## src/rtl/sseg_pkg.sv

```systemverilog
// Shared types and the hex-to-segment table for the 7-segment scan controller.
// Segment bit 0 is segment a; bit 7 of a stored pattern is the decimal point.
package sseg_pkg;

    typedef logic [7:0] seg_pat_t;

    typedef enum logic {
        BLANK = 1'b0,
        DRIVE = 1'b1
    } scan_state_e;

    localparam logic [6:0] HEX_SEG [16] = '{
        7'h3F, 7'h06, 7'h5B, 7'h4F, 7'h66, 7'h6D, 7'h7D, 7'h07,
        7'h7F, 7'h6F, 7'h77, 7'h7C, 7'h39, 7'h5E, 7'h79, 7'h71
    };

endpackage

```

## src/rtl/sseg_hex_decode.sv

```systemverilog
// Combinational hex digit to active-high segment pattern (bit 0 = a).
module sseg_hex_decode
    import sseg_pkg::*;
(
    input  logic [3:0] hex,
    output logic [6:0] seg
);

    assign seg = HEX_SEG[hex];

endmodule

```

## src/rtl/sseg_scan_ctrl.sv

```systemverilog
// Multiplexed common-anode 7-segment scanner with a shadow/active pattern buffer.
// Shadow writes land in the active buffer only at a frame wrap or while disabled.
module sseg_scan_ctrl
    import sseg_pkg::*;
#(
    parameter  int NUM_DIGITS   = 8,
    parameter  int DWELL_CYCLES = 1000,
    parameter  int BLANK_CYCLES = 16,
    localparam int IDX_W        = (NUM_DIGITS > 1) ? $clog2(NUM_DIGITS) : 1
) (
    input  logic                  clk,
    input  logic                  reset,
    input  logic                  enable,
    input  logic                  wr_valid,
    output logic                  wr_ready,
    input  logic [IDX_W-1:0]      wr_idx,
    input  logic                  wr_hex,
    input  logic [7:0]            wr_data,
    input  logic                  commit,
    output logic                  commit_done,
    output logic                  frame_start,
    output logic [6:0]            sseg_segment_n,
    output logic                  sseg_decimal_point_n,
    output logic [NUM_DIGITS-1:0] sseg_digit_n
);

    localparam int CNT_MAX = (DWELL_CYCLES > BLANK_CYCLES) ? DWELL_CYCLES : BLANK_CYCLES;
    localparam int CNT_W   = $clog2(CNT_MAX + 1);

    localparam logic [CNT_W-1:0] BLANK_LAST = CNT_W'(BLANK_CYCLES - 1);
    localparam logic [CNT_W-1:0] DWELL_LAST = CNT_W'(DWELL_CYCLES - 1);
    localparam logic [IDX_W-1:0] DIGIT_LAST = IDX_W'(NUM_DIGITS - 1);

    scan_state_e           state_q, state_d;
    logic [IDX_W-1:0]      digit_q, digit_d;
    logic [CNT_W-1:0]      cnt_q, cnt_d;
    logic                  run_q, run_d;
    logic                  pending_q, pending_d;
    logic                  commit_done_q;
    logic                  frame_start_q, frame_start_d;
    logic [6:0]            seg_n_q, seg_n_d;
    logic                  dp_n_q, dp_n_d;
    logic [NUM_DIGITS-1:0] dig_n_q, dig_n_d;

    seg_pat_t shadow_q [NUM_DIGITS];
    seg_pat_t active_q [NUM_DIGITS];

    logic       wrap;
    logic       apply;
    logic       wr_fire;
    logic [6:0] hex_seg;
    seg_pat_t   wr_pat;

    sseg_hex_decode u_hex_decode (
        .hex (wr_data[3:0]),
        .seg (hex_seg)
    );

    // Handshake: a write transfers on any edge where wr_valid && wr_ready; wr_ready
    // depends only on registered state (low from commit request until after the copy).
    assign wr_ready = !pending_q && !commit_done_q;
    assign wr_fire  = wr_valid && wr_ready;
    assign wr_pat   = wr_hex ? {wr_data[7], hex_seg} : wr_data;

    // Scan sequencing; run_q low means the next enabled edge restarts at BLANK(0).
    always_comb begin
        state_d       = state_q;
        digit_d       = digit_q;
        cnt_d         = cnt_q;
        run_d         = run_q;
        frame_start_d = 1'b0;
        wrap          = 1'b0;
        if (!enable) begin
            state_d = BLANK;
            digit_d = '0;
            cnt_d   = '0;
            run_d   = 1'b0;
        end else if (!run_q) begin
            state_d       = BLANK;
            digit_d       = '0;
            cnt_d         = '0;
            run_d         = 1'b1;
            frame_start_d = 1'b1;
        end else begin
            case (state_q)
                BLANK: begin
                    if (cnt_q == BLANK_LAST) begin
                        state_d = DRIVE;
                        cnt_d   = '0;
                    end else begin
                        cnt_d = cnt_q + 1'b1;
                    end
                end
                DRIVE: begin
                    if (cnt_q == DWELL_LAST) begin
                        state_d = BLANK;
                        cnt_d   = '0;
                        if (digit_q == DIGIT_LAST) begin
                            digit_d       = '0;
                            wrap          = 1'b1;
                            frame_start_d = 1'b1;
                        end else begin
                            digit_d = digit_q + 1'b1;
                        end
                    end else begin
                        cnt_d = cnt_q + 1'b1;
                    end
                end
            endcase
        end
    end

    // A commit seen on the wrap edge itself only becomes pending, so it waits a frame.
    always_comb begin
        apply     = pending_q && (wrap || !enable);
        pending_d = pending_q;
        if (apply) begin
            pending_d = 1'b0;
        end else if (commit) begin
            pending_d = 1'b1;
        end
    end

    // Display drive is computed from the next state so pins track the state register.
    always_comb begin
        seg_n_d = 7'h7F;
        dp_n_d  = 1'b1;
        dig_n_d = '1;
        if (state_d == DRIVE) begin
            dig_n_d = ~(NUM_DIGITS'(1) << digit_d);
            seg_n_d = ~active_q[digit_d][6:0];
            dp_n_d  = ~active_q[digit_d][7];
        end
    end

    always_ff @(posedge clk or posedge reset) begin
        if (reset) begin
            state_q       <= BLANK;
            digit_q       <= '0;
            cnt_q         <= '0;
            run_q         <= 1'b0;
            pending_q     <= 1'b0;
            commit_done_q <= 1'b0;
            frame_start_q <= 1'b0;
            seg_n_q       <= 7'h7F;
            dp_n_q        <= 1'b1;
            dig_n_q       <= '1;
            for (int i = 0; i < NUM_DIGITS; i++) begin
                shadow_q[i] <= '0;
                active_q[i] <= '0;
            end
        end else begin
            state_q       <= state_d;
            digit_q       <= digit_d;
            cnt_q         <= cnt_d;
            run_q         <= run_d;
            pending_q     <= pending_d;
            commit_done_q <= apply;
            frame_start_q <= frame_start_d;
            seg_n_q       <= seg_n_d;
            dp_n_q        <= dp_n_d;
            dig_n_q       <= dig_n_d;
            if (wr_fire && (int'(wr_idx) < NUM_DIGITS)) begin
                shadow_q[wr_idx] <= wr_pat;
            end
            if (apply) begin
                active_q <= shadow_q;
            end
        end
    end

    assign commit_done          = commit_done_q;
    assign frame_start          = frame_start_q;
    assign sseg_segment_n       = seg_n_q;
    assign sseg_decimal_point_n = dp_n_q;
    assign sseg_digit_n         = dig_n_q;

endmodule

```

## config.mk

```make
export PLATFORM = asap7
export DESIGN_NAME = sseg_scan_ctrl
export DESIGN_NICKNAME = d
export VERILOG_FILES = /design/src/rtl/sseg_pkg.sv /design/src/rtl/sseg_hex_decode.sv /design/src/rtl/sseg_scan_ctrl.sv
export SDC_FILE = /design/constraint.sdc
export NUM_CORES = 1
export LEC_CHECK = 0
export ABC_AREA = 1
export BUFFER_PORTS_ARGS = -buffer_cell BUFx2_ASAP7_75t_R
export CORE_UTILIZATION = 25
export CORNER = WC
export CTS_CLUSTER_DIAMETER = 25
export DETAILED_ROUTE_END_ITERATION = 12
export HOLD_SLACK_MARGIN = 2.0
export SETUP_SLACK_MARGIN = 5.0
export SLEW_MARGIN = 20
export SYNTH_ARGS = -nofsm -noshare
export SYNTH_HDL_FRONTEND = slang
export SYNTH_SLANG_ARGS = --single-unit
```

## constraint.sdc

```tcl
# times in ps, capacitances in fF
create_clock -name clk -period 1240 [get_ports clk]
set_clock_uncertainty 15 [all_clocks]
set_input_delay 310 -clock clk [delete_from_list [all_inputs] [get_ports clk]]
set_output_delay 310 -clock clk [all_outputs]
set_load 1 [all_outputs]
```

==> metrics.cfg, run 1 <==
[global_route]
use_m2=0.150
grt_max_degree=81
grt_overflow_total=0
track_usage=0.0545
use_m3=0.0919
grt_pass1_vias=7212
top_usage_layer=M2
grt_pass1_wl_mm=4.17
use_m4=0.0160

[routing]
vias=8156
ant_nets=0
drt_iter0_drc=183
via_per_inst=6.69
route.detailed.drc=0
first_pass_iters=4
routed_wl_mm=2.70
wl_per_cell_um=2.21

[timing]
maxSlewHeadroom=0.232
rsz0062_at_grt=no
post-route-min-period_ps=758
fin_crit_sh=0.611
whs_ps=58.4
postLayoutSetupSlackWorst_ps=482
slew_viol_final=0
timing.fmax_ghz=1.32
final_hold_viol_count=0
worst_pin_slew_ps=246
finalSetupViolCount=0
tns_ps=0

[cts]
cts_made_buffers=17
clockBufferDepth=2
cts_setup_buffers=0
cts_tree=done
cts_num_sinks=162
htreeDepth=4
clk_latency_ps=116
cts_root_buffer=BUFx8
clk_pin_slew_ps=20
cts_resized=0
cts_hold_buffers=0

[flow_run]
maxCapViolations=0

[critical_path]
max_stage_delay_ps=132
slowest_stage=BUFx2
worstPathMaxFanout=22
critPathMostFrequentCell=AOI21x1
critPathRequiredTime_ps=1294
path_cells=BUFx2 > INVx1 > NOR2x1 > INVx1 > AOI21x1 > BUFx2 > AOI21x1 > OAI21x1 > AOI21x1 > NOR2x1
end_kind=register
criticalPathCategory=input port to register
arrival_ps=811
critPathBufInv=4
crit_family=buffers and inverters
crit_path_start_kind=input port

[die]
fp.dieH_um=24.8
ios=36
die_x_um=24.8
num_rows=84
start_util=0.252
die-area_sq_um=615
core-area_sq_um=516

[power_and_ir_drop]
power_frac_seq=0.438
switchingPower_w=0.000134
combPwrFrac=0.226
p_clk_frac=0.335
sw_frac_of_total=0.331
powerDensity_mw_per_mm2=2710
ir_drop_mv=1.08
p_int_w=0.000271
p_leak_nw=1350

[yosys]
ys_ff_latch=162
syn-cell-area_sq_um=130
synth-warning-count=1
synth_cell_types=32
synth-main-ff-cell=DFFASRHQNx1
postSynthAreaPerCell_sq_um=0.152
synthCells=853
ys_seq_area_frac=0.473
async_flop_share=1.00

[final_layout]
area_growth_pct=15.6
diodes=0
drive_above_1_share=0.164
nNetsFinal=1055
fin_cells=1219
final_area_sq_um=150

[place]
post_dp_cell_area_sq_um=140
pre_cts_slack_ps=379
routabilityCongestion=0.536
io_buffers=35
hpwlAfterDp_mm=1.84
dp_cells=1179

[run_status]
status=finished, final reports clean

[min_path]
worstHoldPathType=register to register

==> registers in the layout, indices dropped and copies added (netlist names) <==
register,count
active_q,64
shadow_q,64
cnt_q,10
sseg_digit_n,8
sseg_segment_n,7
digit_q,3
commit_done,1
frame_start,1
pending_q,1
run_q,1
sseg_decimal_point_n,1
state_q,1
==> worst paths after layout <==
path / start / to / slack, ps / depth (start not counted)
hold / removal: shadow_q[53] / active_q[53] / 58 / 1
setup / recovery: enable / sseg_segment_n[1] / 482 / 10
min in group asynchronous: reset / cnt_q[8] / 196 / 2
max in group asynchronous: reset / sseg_segment_n[5] / 741 / 4
hold reg to reg: shadow_q[53] / active_q[53] / 58 / 1
setup reg to reg: cnt_q[4] / sseg_segment_n[5] / 560 / 10
==> logic make-up (layout without fill, tap and decap cells) <==
kind of cell / count (synthesis) / in the layout / synth area share
other: 1 / 162 / 0.000337
and+or+nand+nor: 188 / 188 / 0.154
xor gates and xnor gates: 2 / 2 / 0.00247
buffers and inverters: 173 / 210 / 0.0826
AOI/OAI and AO/OA: 327 / 327 / 0.287
DFF: 162 / 162 / 0.473
==> worst register-to-register path: stages, from the launching register on <==
cell	delay, ps
DFFASRHQNx1	117
AND2x2	49
NAND2x1	21
NOR3x2	40
INVx2	24
NAND2x1	98
BUFx2	148
AOI21x1	52
OAI21x1	31
AOI21x1	24
NOR2x1	23
==> layout by cell type (no fill, tap or decap), types with 7 or more instances in the layout <==
master / synthesis / routed
AND2x2: 57 / 57
AND3x1: 10 / 10
AO21x1: 30 / 30
AOI21x1: 98 / 98
BUFx16f: 0 / 21
BUFx2: 26 / 40
DFFASRHQNx1: 162 / 162
INVx1: 117 / 116
INVx2: 7 / 7
NAND2x1: 17 / 17
NOR2x1: 45 / 45
NOR3x1: 35 / 35
OA21x2: 9 / 9
OAI21x1: 183 / 183
OR3x1: 11 / 11
TIEHIx1: 1 / 162
==> per-stage QoR <==
| stage | total power [W] | utilization |
|---|---|---|
| 6_report | 0.000406 | 0.291 |
| 5_1_grt | 0.000420 | 0.291 |
| 4_1_cts | 0.000407 | 0.287 |
| 3_5_place_dp | 0.000271 | 0.272 |
| 3_3_place_gp | 0.000270 | 0.272 |
| 2_1_floorplan | 0.000259 | - |
==> cell usage after synthesis (2+ instances only) <==
library cell | instances | area, sq um
AND2x2 | 57 | 4.99
AND3x1 | 10 | 0.875
AO21x1 | 30 | 2.62
AOI21x1 | 98 | 11.4
AOI22x1 | 2 | 0.292
BUFx12f | 6 | 1.57
BUFx2 | 26 | 1.90
BUFx3 | 12 | 1.05
BUFx6f | 4 | 0.583
DFFASRHQNx1 | 162 | 61.4
INVx1 | 117 | 5.12
INVx2 | 7 | 0.408
NAND2x1 | 17 | 1.49
NAND2x2 | 4 | 0.583
NAND3x1 | 4 | 0.642
NOR2x1 | 45 | 3.94
NOR2x2 | 2 | 0.292
NOR3x1 | 35 | 5.61
OA21x2 | 9 | 0.919
OAI21x1 | 183 | 21.3
OAI22x1 | 2 | 0.292
OR3x1 | 11 | 0.962
==> routing by layer <==
metal | routed length (um) | part of all wire
M2 | 1240 | 0.46
M3 | 1210 | 0.45
M4 | 218 | 0.081
M5 | 32 | 0.012
M6 | 0 | 0
M7 | 0 | 0
==> final cells by class <==
cell class | instances | area [sq um]
fillers | 2245 | 365
flip-flops and latches | 162 | 61.4
multi-input cells | 517 | 57.7
tie cells | 162 | 7.09
repair buffers | 53 | 5.86
inverters | 125 | 5.70
clock buffers | 20 | 5.63
well taps | 168 | 4.90
clock inverters | 12 | 1.85
==> power groups by stage <==
stage | Combinational, W | Clock [W] | Sequential [W]
2_1_floorplan | 0.0000851 | 0 | 0.000174
3_3_place_gp | 0.0000894 | 0 | 0.000180
3_5_place_dp | 0.0000906 | 0 | 0.000180
4_1_cts | 0.0000909 | 0.000138 | 0.000178
5_1_grt | 0.0000980 | 0.000142 | 0.000180
6_report | 0.0000919 | 0.000136 | 0.000178
(Power assumes the default switching activity.)
==> run 2: changes to the inputs <==
==> constraint.sdc (replaced) <==
# times in ps, capacitances in fF
create_clock -name clk -period 635 [get_ports clk]
set_clock_uncertainty 15 [all_clocks]
set_input_delay 158.75 -clock clk [delete_from_list [all_inputs] [get_ports clk]]
set_output_delay 158.75 -clock clk [all_outputs]
set_load 1 [all_outputs]
==> run 2 against run 1 <==
  * Final cell count up 0.98%
  * Sequential power up 96%
  * Global-route usage about the same
  * Hold slack worse by 23 ps
  * Design area up 0.11%
  * Power up 96%
  * Utilization about the same
  * Sequential cell count unchanged
  * Combinational power up 94%
  * Count of clock-buffer cells in the layout down 1
  * Die area unchanged
  * Clock power up 100%
  * Critical endpoint is now sseg_segment_n[2]
==> metrics.cfg, run 2 (synthesized netlist as in run 1, its figures left out) <==
[min_path]
hold_path_depth=1
worstHoldPathType=input port to register
hold_path_end=run_q
min_from=enable

[timing]
slew_viol_final=0
timing.fmax_ghz=1.74
worst_pin_slew_ps=220
fin_crit_sh=0.903
post-route-min-period_ps=574
whs_ps=35.0
finalSetupViolCount=0
tns_ps=0
final_hold_viol_count=0
maxSlewHeadroom=0.314
rsz0062_at_grt=no

[critical_path]
worstPathMaxFanout=17
critPathRequiredTime_ps=699
reg2reg_to=sseg_segment_n[2]
criticalPathCategory=register to register
crit_path_start_kind=register
r2r_cells=10
end_kind=register
arrival_ps=637
timing.rr.start=state_q
reg2reg_slack_ps=61

[cts]
htreeDepth=4
cts_hold_buffers=0
cts_made_buffers=17
cts_setup_buffers=0
clockBufferDepth=2
clk_pin_slew_ps=20
cts_num_sinks=162
clk_latency_ps=116
cts_resized=0
cts_tree=done
cts_root_buffer=BUFx8

[die]
die-area_sq_um=615
core-area_sq_um=516
ios=36
start_util=0.252
fp.dieH_um=24.8
num_rows=84
die_x_um=24.8

[final_layout]
drive_above_1_share=0.173
nNetsFinal=1067
final_common_cell=OAI21x1
area_growth_pct=15.7
reg_top3=active_q (64), shadow_q (64), cnt_q (10)
mostFrequentLayoutCells=OAI21x1 (183), DFFASRHQNx1 (162), TIEHIx1 (162), INVx1 (116), AOI21x1 (98)
diodes=0
final_area_sq_um=150

[routing]
first_pass_iters=3
via_per_inst=6.65
wl_per_cell_um=2.16
ant_nets=0
vias=8187
routed_wl_mm=2.66
route.detailed.drc=0
drt_iter0_drc=184

[power_and_ir_drop]
p_total_w=0.000799
powerDensity_mw_per_mm2=5310
p_leak_nw=1330
ir_drop_mv=2.05

[global_route]
grt_pass1_wl_mm=4.18
grt_max_degree=65
grt_overflow_total=0
grt_pass1_vias=7267
track_usage=0.0544

[flow_run]
maxCapViolations=0

[place]
io_buffers=35
post_dp_cell_area_sq_um=142
hpwlAfterDp_mm=1.93
routabilityCongestion=0.530

[run_status]
status=finished, final reports clean

[run 2: cell count changes in the layout (fill, tap and decap cells not counted), sizes merged]
cell     change
CKINVDC      +1
BUF         +11
[run 2: metrics by stage]
| stage | std cells | setup WS (ps) | utilization |
|---|---|---|---|
| after detailed placement | 1199 | 58.3 | 0.276 |
| after global routing | 1231 | 37.7 | 0.291 |
| final | 1231 | 61.5 | 0.291 |
| after CTS | 1231 | 59.4 | 0.291 |
| after global placement | 1199 | 63.2 | 0.276 |
| after floorplan | 1014 | 117 | - |
[run 2: how the worst max path moves through the flow]
stage	start	to	slack, ps	cells past startpoint
after detailed placement	enable	sseg_segment_n[4]	58	10
final	state_q	sseg_segment_n[2]	61	10
after global placement	enable	sseg_segment_n[1]	63	10
after CTS	state_q	sseg_segment_n[2]	59	10
after global routing	state_q	sseg_segment_n[2]	38	10
after floorplan	reset	sseg_decimal_point_n	117	1
[run 2: worst max-delay path, cell delays in order (launching register included)]
cell and delay (ps):
DFFASRHQNx1 97, BUFx2 47, INVx1 29, NAND2x1 20
NOR2x1 18, AND4x1 64, BUFx2 105, NOR3x1 60
OAI21x1 28, AOI21x1 22, NOR2x1 23
[run 2: layer usage]
layer / share of wire / vias up / global-route usage / wire (um)
M7: 0 / - / 0 / 0
M6: 0 / 0 / 0 / 0
M5: 0.011 / 0 / 0.00941 / 28
M4: 0.067 / 24 / 0.0152 / 178
M3: 0.46 / 349 / 0.0968 / 1240
M2: 0.46 / 4790 / 0.145 / 1220
M1: - / 3024 / - / -
[run 2: layout make-up]
cell class                      instances  area [sq um]
Timing Repair Buffer                   65          5.63
Clock buffer                           19          5.55
Fill cell                            2236           365
Inverter                              125          5.73
Clock inverter                         13          2.29
Multi-Input combinational cell        517          57.7
Sequential cell                       162          61.4
Tie cell                              162          7.09
Tap cell                              168          4.90
[run 2: where the power goes]
| group | total (W) | internal, W | switching (W) |
|---|---|---|---|
| sequential | 0.000349 | 0.000295 | 0.0000529 |
| clock | 0.000272 | 0.000158 | 0.000114 |
| combinational | 0.000178 | 0.0000761 | 0.000101 |
| total | 0.000799 | 0.000529 | 0.000268 |
==> run 3: changes to the inputs <==
--- a/config.mk
+++ b/config.mk
@@ -7,11 +7,14 @@
 export LEC_CHECK = 0
 export ABC_AREA = 1
 export BUFFER_PORTS_ARGS = -buffer_cell BUFx2_ASAP7_75t_R
+export CELL_PAD_IN_SITES_DETAIL_PLACEMENT = 1
+export CELL_PAD_IN_SITES_GLOBAL_PLACEMENT = 1
 export CORE_UTILIZATION = 25
 export CORNER = WC
 export CTS_CLUSTER_DIAMETER = 25
 export DETAILED_ROUTE_END_ITERATION = 12
 export HOLD_SLACK_MARGIN = 2.0
+export PLACE_DENSITY_LB_ADDON = 0.1
 export SETUP_SLACK_MARGIN = 5.0
 export SLEW_MARGIN = 20
 export SYNTH_ARGS = -nofsm -noshare
==> run 3 against run 2 <==
  * Die area unchanged
  * Critical endpoint is now active_q[2]
  * Highest routed layer unchanged
  * Sequential power is essentially flat
  * Sequential cell count is the same
  * Largest power group unchanged
  * Count of clock-buffer cells in the layout up 5
  * Via count increased by 0.16%
  * Non-clock buffer count up 2
  * Combinational power hardly changed
  * Utilization shrank 0.23 points
  * Power shrank 0.43%
==> metrics.cfg, run 3 (synthesized netlist as in run 1, its figures left out) <==
[run_status]
status=finished, final reports clean

[routing]
first_pass_iters=4
wl_m2_mm=1.60
dr_wl_m4_um=127
vias=8200
route.detailed.drc=0
top_layer=M5
wl_per_cell_um=2.70
ant_nets=0
drt_iter0_drc=163
routed_wl_mm=3.31
via_per_inst=6.68
wl_m3_mm=1.54

[timing]
rsz0062_at_grt=no
whs_ps=30.7
maxSlewHeadroom=0.313
fin_crit_sh=0.907
slew_viol_final=0
post-route-min-period_ps=576
worst_pin_slew_ps=220
timing.fmax_ghz=1.74
final_hold_viol_count=0
tns_ps=0
finalSetupViolCount=0

[cts]
htreeDepth=4
cts_made_buffers=17
cts_num_sinks=162
cts_root_buffer=BUFx8
cts_tree=done
cts_resized=0
cts_setup_buffers=0
clk_pin_slew_ps=19
cts_hold_buffers=0
clk_latency_ps=119
clockBufferDepth=2

[die]
die-area_sq_um=615
core-area_sq_um=516
start_util=0.252
die_x_um=24.8
num_rows=84
fp.dieH_um=24.8
ios=36

[global_route]
grt_max_degree=65
grt_pass1_wl_mm=4.93
track_usage=0.0683
grt_overflow_total=0
grt_pass1_vias=7568

[final_layout]
fillCellCount=2597
mostFrequentLayoutCells=OAI21x1 (183), DFFASRHQNx1 (162), TIEHIx1 (162), INVx1 (116), AOI21x1 (98)
final_area_sq_um=149
final_common_cell=OAI21x1
nNetsFinal=1069
drive_above_1_share=0.171
reg_top3=active_q (64), shadow_q (64), cnt_q (10)
area_growth_pct=14.8
diodes=0
fin_util=0.289

[critical_path]
critPathRequiredTime_ps=699
arrival_ps=640
critPathMostFrequentCell=OAI21x1
worstPathMaxFanout=32
max_stage_delay_ps=107
crit_path_start_kind=register
criticalPathCategory=register to register
slowest_stage=DFFASRHQNx1
end_kind=register
path_cells=NOR2x2 > NAND2x2 > NOR3x2 > NAND3x2 > NOR2x1 > AOI21x1 > BUFx5 > OAI21x1 > OAI21x1

[place]
hpwlAfterDp_mm=2.30
routabilityCongestion=0.524
io_buffers=35
post_dp_cell_area_sq_um=142

[power_and_ir_drop]
ir_drop_mv=1.51
powerDensity_mw_per_mm2=5330
p_leak_nw=1340

[flow_run]
maxCapViolations=0

[min_path]
worstHoldPathType=input port to register

[run 3: cell types whose count changed in the layout (fill, tap and decap cells not counted), sizes merged]
| cell | previous run | this run |
|---|---|---|
| INV | 134 | 128 |
| BUF | 84 | 91 |
| CKINVDC | 4 | 0 |
[run 3: routing by layer]
| metal | global-route usage | vias to the layer above |
|---|---|---|
| M7 | 0 | - |
| M1 | - | 3023 |
| M3 | 0.125 | 195 |
| M2 | 0.176 | 4953 |
| M5 | 0.0149 | 0 |
| M4 | 0.0190 | 29 |
| M6 | 0 | 0 |
[run 3: area by class of cell]
class	instances	area [sq um]	area share
clock inverter	3	0.277	0.00186
clock buffer	24	6.39	0.0428
inverter	125	5.73	0.0384
tie	162	7.09	0.0475
tap	168	4.90	0.0329
sequential	162	61.4	0.412
multi-input combinational	517	57.7	0.387
timing repair buffer	67	5.61	0.0377
[run 3: power by group]
| part | internal [W] | switching (W) |
|---|---|---|
| registers | 0.000295 | 0.0000530 |
| logic | 0.0000756 | 0.000102 |
| clock network | 0.000168 | 0.0000995 |
[run 3: path summary, 6_finish.rpt]
path	start	endpoint	slack, ps	cells past startpoint
setup / recovery	cnt_q[0]	active_q[2]	59	9
hold / removal	enable	run_q	31	1
setup reg to reg	cnt_q[0]	active_q[2]	59	9
hold reg to reg	shadow_q[54]	active_q[54]	58	1
max in group asynchronous	reset	shadow_q[27]	349	3
min in group asynchronous	reset	cnt_q[7]	51	2
[run 3: worst max-delay path, delay by kind of cell, from the launching register on]
family | cells | cell delay, ps
simple gates | 5 | 190
flops | 1 | 107
buf+inv | 1 | 97
compound gates | 3 | 109
[run 3: per-stage QoR]
stage               cells  setup slack [ps]  power [W]
finish               1228              59.2   0.000795
floorplan            1014               117   0.000504
global route         1228              24.9   0.000829
CTS                  1228              53.3   0.000805
global placement     1201              57.5   0.000533
detailed placement   1201              54.9   0.000534
